--- src/rtl/lightsaber_settings_regs_pkg.sv ---
// Shared types and constants for the lightsaber settings block: blade
// configuration encoding, field widths and reset values.
package lightsaber_pkg;

  typedef enum logic [1:0] {
    SINGLE     = 2'd0,
    CROSSGUARD = 2'd1,
    DOUBLE     = 2'd2,
    HILTED     = 2'd3
  } blade_cfg_t;

  localparam int CW  = 8;  // colour channel width
  localparam int LIW = 2;  // whole-units length field
  localparam int LDW = 6;  // hundredths length field

  localparam logic [1:0] RST_CFG = SINGLE;

endpackage

--- src/rtl/lightsaber_settings_regs_if.sv ---
// Settings bus between the user-facing control logic and the settings
// registers: requested values, registered values and the update pulse.
interface lightsaber_settings_regs_if;
  import lightsaber_pkg::*;

  logic           on;
  logic [CW-1:0]  r_in;
  logic [CW-1:0]  g_in;
  logic [CW-1:0]  b_in;
  logic [1:0]     cfg_in;
  logic [LIW-1:0] len_int_in;
  logic [LDW-1:0] len_dec_in;

  logic [CW-1:0]  r_out;
  logic [CW-1:0]  g_out;
  logic [CW-1:0]  b_out;
  logic [1:0]     cfg_out;
  logic [LIW-1:0] len_int_out;
  logic [LDW-1:0] len_dec_out;
  logic           upd;

  modport master (
    output on, r_in, g_in, b_in, cfg_in, len_int_in, len_dec_in,
    input  r_out, g_out, b_out, cfg_out, len_int_out, len_dec_out, upd
  );

  modport slave (
    input  on, r_in, g_in, b_in, cfg_in, len_int_in, len_dec_in,
    output r_out, g_out, b_out, cfg_out, len_int_out, len_dec_out, upd
  );
endinterface

--- src/rtl/lightsaber_settings_regs_setting_reg.sv ---
// One enable-gated settings field with a registered "value changed on the
// last edge" flag.
module setting_reg #(
  parameter int               WIDTH   = 8,
  parameter logic [WIDTH-1:0] RST_VAL = '0
) (
  input  logic             clk,
  input  logic             rst,
  input  logic             en,
  input  logic [WIDTH-1:0] d,
  output logic [WIDTH-1:0] q,
  output logic             changed
);

  // NOTE: sequential state uses non-blocking assignments, and only the
  // asynchronous reset joins the clock in the sensitivity list.
  always_ff @(posedge clk or negedge rst) begin
    if (!rst) begin
      q       <= RST_VAL;
      changed <= 1'b0;
    end else if (en) begin
      q       <= d;
      changed <= (d != q);
    end else begin
      changed <= 1'b0;
    end
  end

endmodule

--- src/rtl/lightsaber_settings_regs.sv ---
// Lightsaber settings registers: colour, blade configuration and length,
// captured together while the saber is on and held while it is off.
module lightsaber_settings_regs #(
  parameter int         CW      = lightsaber_pkg::CW,
  parameter int         LIW     = lightsaber_pkg::LIW,
  parameter int         LDW     = lightsaber_pkg::LDW,
  parameter logic [1:0] RST_CFG = lightsaber_pkg::RST_CFG
) (
  input  logic                        clk,
  input  logic                        rst,
  lightsaber_settings_regs_if.slave   bus
);

  logic [5:0] changed;

  setting_reg #(.WIDTH(CW), .RST_VAL('0)) u_r (
    .clk(clk), .rst(rst), .en(bus.on), .d(bus.r_in),
    .q(bus.r_out), .changed(changed[0])
  );

  setting_reg #(.WIDTH(CW), .RST_VAL('0)) u_g (
    .clk(clk), .rst(rst), .en(bus.on), .d(bus.g_in),
    .q(bus.g_out), .changed(changed[1])
  );

  setting_reg #(.WIDTH(CW), .RST_VAL('0)) u_b (
    .clk(clk), .rst(rst), .en(bus.on), .d(bus.b_in),
    .q(bus.b_out), .changed(changed[2])
  );

  setting_reg #(.WIDTH(2), .RST_VAL(RST_CFG)) u_cfg (
    .clk(clk), .rst(rst), .en(bus.on), .d(bus.cfg_in),
    .q(bus.cfg_out), .changed(changed[3])
  );

  // Length halves are stored independently: no carry from hundredths to units.
  setting_reg #(.WIDTH(LIW), .RST_VAL('0)) u_len_int (
    .clk(clk), .rst(rst), .en(bus.on), .d(bus.len_int_in),
    .q(bus.len_int_out), .changed(changed[4])
  );

  setting_reg #(.WIDTH(LDW), .RST_VAL('0)) u_len_dec (
    .clk(clk), .rst(rst), .en(bus.on), .d(bus.len_dec_in),
    .q(bus.len_dec_out), .changed(changed[5])
  );

  assign bus.upd = |changed;

endmodule

--- src/flat_wrapper.sv ---
// flat-port wrapper written by rule: the top's interface ports become plain ports
module lightsaber_settings_regs_flat 
#(
  parameter int         CW      = lightsaber_pkg::CW,
  parameter int         LIW     = lightsaber_pkg::LIW,
  parameter int         LDW     = lightsaber_pkg::LDW,
  parameter logic [1:0] RST_CFG = lightsaber_pkg::RST_CFG
)
  (clk, rst, bus_on, bus_r_in, bus_g_in, bus_b_in, bus_cfg_in, bus_len_int_in, bus_len_dec_in, bus_r_out, bus_g_out, bus_b_out, bus_cfg_out, bus_len_int_out, bus_len_dec_out, bus_upd);
  lightsaber_settings_regs_if bus_i ();
  input  logic clk;
  input  logic rst;
  input wire logic [$bits(bus_i.on)-1:0] bus_on;
  input wire logic [$bits(bus_i.r_in)-1:0] bus_r_in;
  input wire logic [$bits(bus_i.g_in)-1:0] bus_g_in;
  input wire logic [$bits(bus_i.b_in)-1:0] bus_b_in;
  input wire logic [$bits(bus_i.cfg_in)-1:0] bus_cfg_in;
  input wire logic [$bits(bus_i.len_int_in)-1:0] bus_len_int_in;
  input wire logic [$bits(bus_i.len_dec_in)-1:0] bus_len_dec_in;
  output wire logic [$bits(bus_i.r_out)-1:0] bus_r_out;
  output wire logic [$bits(bus_i.g_out)-1:0] bus_g_out;
  output wire logic [$bits(bus_i.b_out)-1:0] bus_b_out;
  output wire logic [$bits(bus_i.cfg_out)-1:0] bus_cfg_out;
  output wire logic [$bits(bus_i.len_int_out)-1:0] bus_len_int_out;
  output wire logic [$bits(bus_i.len_dec_out)-1:0] bus_len_dec_out;
  output wire logic [$bits(bus_i.upd)-1:0] bus_upd;
  assign bus_i.on = bus_on;
  assign bus_i.r_in = bus_r_in;
  assign bus_i.g_in = bus_g_in;
  assign bus_i.b_in = bus_b_in;
  assign bus_i.cfg_in = bus_cfg_in;
  assign bus_i.len_int_in = bus_len_int_in;
  assign bus_i.len_dec_in = bus_len_dec_in;
  assign bus_r_out = bus_i.r_out;
  assign bus_g_out = bus_i.g_out;
  assign bus_b_out = bus_i.b_out;
  assign bus_cfg_out = bus_i.cfg_out;
  assign bus_len_int_out = bus_i.len_int_out;
  assign bus_len_dec_out = bus_i.len_dec_out;
  assign bus_upd = bus_i.upd;
  lightsaber_settings_regs #(.CW(CW), .LIW(LIW), .LDW(LDW), .RST_CFG(RST_CFG)) u_core (.clk(clk), .rst(rst), .bus(bus_i));
endmodule
--- config.mk ---
export PLATFORM = asap7
export DESIGN_NAME = lightsaber_settings_regs_flat
export DESIGN_NICKNAME = d
export VERILOG_FILES = /design/src/rtl/lightsaber_settings_regs_pkg.sv /design/src/rtl/lightsaber_settings_regs_if.sv /design/src/rtl/lightsaber_settings_regs_setting_reg.sv /design/src/rtl/lightsaber_settings_regs.sv /design/src/flat_wrapper.sv
export SDC_FILE = /design/constraint.sdc
export NUM_CORES = 1
export LEC_CHECK = 0
export BUFFER_PORTS_ARGS = -buffer_cell BUFx2_ASAP7_75t_R
export CAP_MARGIN = 20
export CORE_ASPECT_RATIO = 1.75
export CORE_UTILIZATION = 53
export CORNER = TC
export DETAILED_ROUTE_END_ITERATION = 8
export PLACE_DENSITY = 0.82
export SETUP_SLACK_MARGIN = 50.0
export SKIP_CTS_REPAIR_TIMING = 1
export SYNTH_ARGS = -nofsm -noshare
export SYNTH_HDL_FRONTEND = slang
export SYNTH_HIERARCHICAL = 1
export SYNTH_MINIMUM_KEEP_SIZE = 0
export SYNTH_SLANG_ARGS = --single-unit
--- constraint.sdc ---
# times in ps, capacitances in fF
create_clock -name clk -period 250 [get_ports clk]
set_clock_uncertainty 20 [all_clocks]
set_input_delay 50 -clock clk [delete_from_list [all_inputs] [get_ports clk]]
set_output_delay 50 -clock clk [all_outputs]
set_load 2 [all_outputs]
* Yosys cells after proc, flatten, opt, wreduce, memory -nomap -nowiden *
Index checks and enable logic that the tools add are counted.

cells by class
  eq/ne operators = 6
  mux-type cells = 6
  reductions and logical operators = 1

operators with widths
  operator               count
  inequality test 8 bit  3
  two-way mux 1 bit      6
  inequality test 6 bit  1
  OR reduction 6 bit     1
  inequality test 2 bit  2

storage, ports and cells
  output and inout bits = 35
  word-level logic and storage cells = 25
  register bits = 40
  input port bits = 37

* Logic depth before layout (Yosys ltp) *
  word-level depth = 2
  depth in mapped cells = 4
  gate-level depth less buffers = 3

* Cells and area by module *
The synthesis kept the hierarchy.

modules (own cells, without submodules)
  module                           seq. area each (um^2)  area each (um^2)  instances  cells an instance
  setting_reg at u_core.u_b ...    3.412                  7.217             3          49
  setting_reg at u_core.u_len_dec  2.654                  5.511             1          38
  setting_reg at u_core.u_cfg ...  1.137                  2.114             2          14
  lightsaber_settings_regs         0.000                  0.190             1          2

* Worst setup path after synthesis *
OpenSTA, ideal clock, no wires.

  path type = register to output
  start point = register u_core.u_cfg.changed
  end point = output bus_upd
  cell stages (with the launch flop) = 4
  path slack = 50.0 ps
  required time = 180.0 ps
  data arrival time = 130.0 ps
  path through = DFFASRHQNx1 INVx1 OR4x1 OR3x1

on the way
  word-level cells in the longest chain between the ends = 1

RTL lines
  element                 RTL line                                    RTL
  start, declared         lightsaber_settings_regs_setting_reg.sv:12  output logic changed
  start signal, assigned  lightsaber_settings_regs_setting_reg.sv:23  changed <= (d != q);
  OR reduction 6 bit      lightsaber_settings_regs.sv:47              assign bus.upd = |changed;
  end, declared           flat_wrapper.sv:26                          output wire logic [$bits(bus_i.upd)-1:0] bus_upd;

No other way between the ends.

* Worst setup path in the final report *
  start point = register u_core.u_r.changed
  end point = output bus_upd

on the way
  word-level cells in the longest chain between the ends = 1

RTL lines
  element                 RTL line
  start, declared         lightsaber_settings_regs_setting_reg.sv:12
  start signal, assigned  lightsaber_settings_regs_setting_reg.sv:23
  OR reduction 6 bit      lightsaber_settings_regs.sv:47

No other way between the ends.

==> impl_metrics.json <==
{
  "status": "complete, but fails checks",
  "violations": "negative hold slack, negative setup slack",
  "coreArea_sq_um": 57.7,
  "path_cells": "INVx1, OR4x1, OR3x1, BUFx3",
  "cts_tree": "built",
  "cts.clk_slew.worst_paths_ps": 39,
  "drive_above_1_share_pct": 42.1,
  "crit_arrival_ps": 208,
  "hold_viol_final": 4,
  "synth.distinct_cells": 13,
  "finalPower_w": 0.000455,
  "ys_seq_area_share_pct": 48.0,
  "max_slew.worst_pin.slew_ps": 171,
  "nets": 433,
  "synth_seq_cells": 40,
  "ys_warn_count": 39,
  "start_util_pct": 54.7,
  "leakage_nw": 31.9,
  "min_period_ps": 278,
  "place_area_sq_um": 40.3,
  "synth_top_area_share_pct": 48.0,
  "syn_inst": 215,
  "p_sw_share_pct": 32.3,
  "grt_util_all_layers_pct": 7.40,
  "rsz0062_at_grt": "yes",
  "grt_pass1_vias": 2231,
  "die_area_sq_um": 95.7,
  "cts_buffers": 5,
  "async_flop_share_pct": 100,
  "vias": 2377,
  "synth_top_cell_by_area": "DFFASRHQNx1",
  "cp_slowest_stage_delay_ps": 60,
  "root_buffer": "BUFx2",
  "htreeDepth": 2,
  "cp_slowest_cell": "DFFASRHQNx1",
  "critPathTopFamily": "simple AND/OR/NAND/NOR gates",
  "ys_top_cells_by_count": "INVx1 (44), DFFASRHQNx1 (40), XNOR2x1 (32), AO21x1 (30), NOR2x1 (30)",
  "relSlewSlack_pct": 46.5,
  "crit_buf_inv": 2,
  "synth_area_sq_um": 31.6,
  "finalCritPeriodShare_pct": 111,
  "fin_area_sq_um": 47.3,
  "place.gp.congestion": 0.523,
  "grt_start_max_net_pins": 41,
  "io_buffers": 71,
  "hold_class": "in -> async",
  "postSynthAreaPerCell_sq_um": 0.147,
  "drt_iter0_drc": 40,
  "drt_pass1_iterations": 3,
  "num_rows": 37,
  "end_kind": "output port",
  "ir_worst_vdd_v": 0.00556,
  "viasPerCell": 5.05,
  "crit_fanout": 1,
  "wl_um": 634,
  "layout_setup_ws_ps": -28.0,
  "yosys_most_used_dff": "DFFASRHQNx1",
  "pwr_density_cell_nw_per_um2": 9620,
  "fillers": 261,
  "p_int_w": 0.000308,
  "antenna_left": 0,
  "synth_most_common_cell": "INVx1",
  "n_antenna_cell": 0,
  "critPathKind": "reg -> out",
  "pwr-share-clk_pct": 24.3,
  "power_frac_seq_pct": 39.3,
  "clk_latency_ps": 54,
  "clock_path_buffers": 2,
  "die_w_um": 7.84,
  "drc": 0,
  "cts_sinks": 40,
  "fin_hold_ws_ps": -3.18,
  "power_switching_w": 0.000147,
  "synth.area.top_cells": "DFFASRHQNx1 (48%), XNOR2x1 (18%), AO21x1 (8.3%)",
  "seqCellArea_sq_um": 15.2,
  "cp.required_ps": 180,
  "die_y_um": 12.2,
  "multi_input_area_sq_um": 13.5,
  "startpoint_type": "flop",
  "grt_overflow": 0,
  "top_level_ports": 72,
  "power_frac_comb_pct": 36.4,
  "area_delta_synth_final_pct": 49.9,
  "maxCapViolCount": 0,
  "setup_viol": 1,
  "dp_hpwl_um": 431,
  "wl_per_cell_um": 1.35,
  "slew_viol_final": 0,
  "fmax_mhz": 3600,
  "grt_pass1_wl_um": 897
}
cell families (layout without fill, tap and decap cells):
family / count (synthesis) / count (layout) / synth area share (%)
AO/OA/AOI/OAI: 40 / 40 / 11.5
XOR/XNOR: 34 / 34 / 18.7
buffers and inverters: 51 / 199 / 8.31
flip-flops: 40 / 40 / 48.0
other: 6 / 40 / 0.831
AND/OR/NAND/NOR: 44 / 44 / 12.6
layout make-up:
type                            instances  share of cell area (%)
Clock buffer                            7                    1.51
Clock inverter                          1                   0.154
Multi-Input combinational cell        118                    28.6
Tap cell                               74                    4.56
Timing Repair Buffer                  147                    25.4
Sequential cell                        40                    32.0
Tie cell                               40                    3.70
Inverter                               44                    4.07
layout by cell type, fill, tap and decap left out:
cell type | Yosys | final
XNOR2x1 | 32 | 32
TIEHIx1 | 6 | 40
OA21x2 | 10 | 10
BUFx3 | 4 | 79
BUFx6f | 0 | 2
OR3x1 | 1 | 1
INVx1 | 44 | 44
BUFx2 | 0 | 71
NOR2x1 | 30 | 30
XOR2x2 | 2 | 2
NAND2x1 | 5 | 5
DFFASRHQNx1 | 40 | 40
BUFx8 | 0 | 2
OR4x1 | 8 | 8
INVx3 | 0 | 1
AO21x1 | 30 | 30
power by group through the flow:
| stage | clock [W] | combinational [W] | sequential (W) |
|---|---|---|---|
| after CTS | 0.000112 | 0.000116 | 0.000187 |
| final | 0.000111 | 0.000166 | 0.000179 |
| after global placement | 0 | 0.000115 | 0.000192 |
| after floorplan | 0 | 0.0000755 | 0.000190 |
| after detailed placement | 0 | 0.000116 | 0.000192 |
| after global routing | 0.000117 | 0.000173 | 0.000180 |
per-layer routing:
layer / wire length (um) / up-vias / GRT usage (%)
M7: 0 / - / 0
M6: 0 / 0 / 0
M5: 48 / 0 / 4.50
M4: 54 / 46 / 3.57
M3: 359 / 148 / 15.8
M2: 172 / 1254 / 12.4
M1: - / 929 / -
flip-flops by register name (all words and copies together), names as in the netlist:
signal,flops
u_core/u_len_int/changed,1
u_core/u_len_dec/q,6
u_core/u_g/changed,1
u_core/u_cfg/q,2
u_core/u_b/changed,1
u_core/u_len_dec/changed,1
u_core/u_cfg/changed,1
u_core/u_r/changed,1
u_core/u_len_int/q,2
u_core/u_g/q,8
u_core/u_b/q,8
u_core/u_r/q,8
per-stage QoR:
step           utilization (%)  TNS (ps)  cells  hold WS, ps  worst slack, ps
5_1_grt                   82.0     -40.3    471        -1.47            -37.3
2_1_floorplan                -         0    249         8.84             50.0
4_1_cts                   71.1     -34.4    400        -10.8            -34.4
6_report                  82.0     -28.0    471        -3.18            -28.0
3_5_place_dp              69.7         0    392         58.0             31.7
3_3_place_gp              69.7         0    392         57.7             34.1
path summary, 6_finish.rpt:
check | to | slack, ps | cells past startpoint | from
min in group clk | u_core/u_len_dec/q[2]$_DFFE_PN0P_ | 3 | 4 | bus_len_dec_in[2]
max in group asynchronous | u_core/u_g/q[5]$_DFFE_PN0P_ | 170 | 1 | rst
hold / removal | u_core/u_len_dec/q[3]$_DFFE_PN0P_ | -3 | 1 | rst
setup reg to reg | u_core/u_b/changed$_DFF_PN0_ | 41 | 4 | u_core/u_b/q[2]$_DFFE_PN0P_
hold reg to reg | u_core/u_b/q[4]$_DFFE_PN0P_ | 56 | 2 | u_core/u_b/q[4]$_DFFE_PN0P_
setup / recovery | bus_upd | -28 | 4 | u_core/u_r/changed$_DFF_PN0_
(Power assumes the default switching activity.)
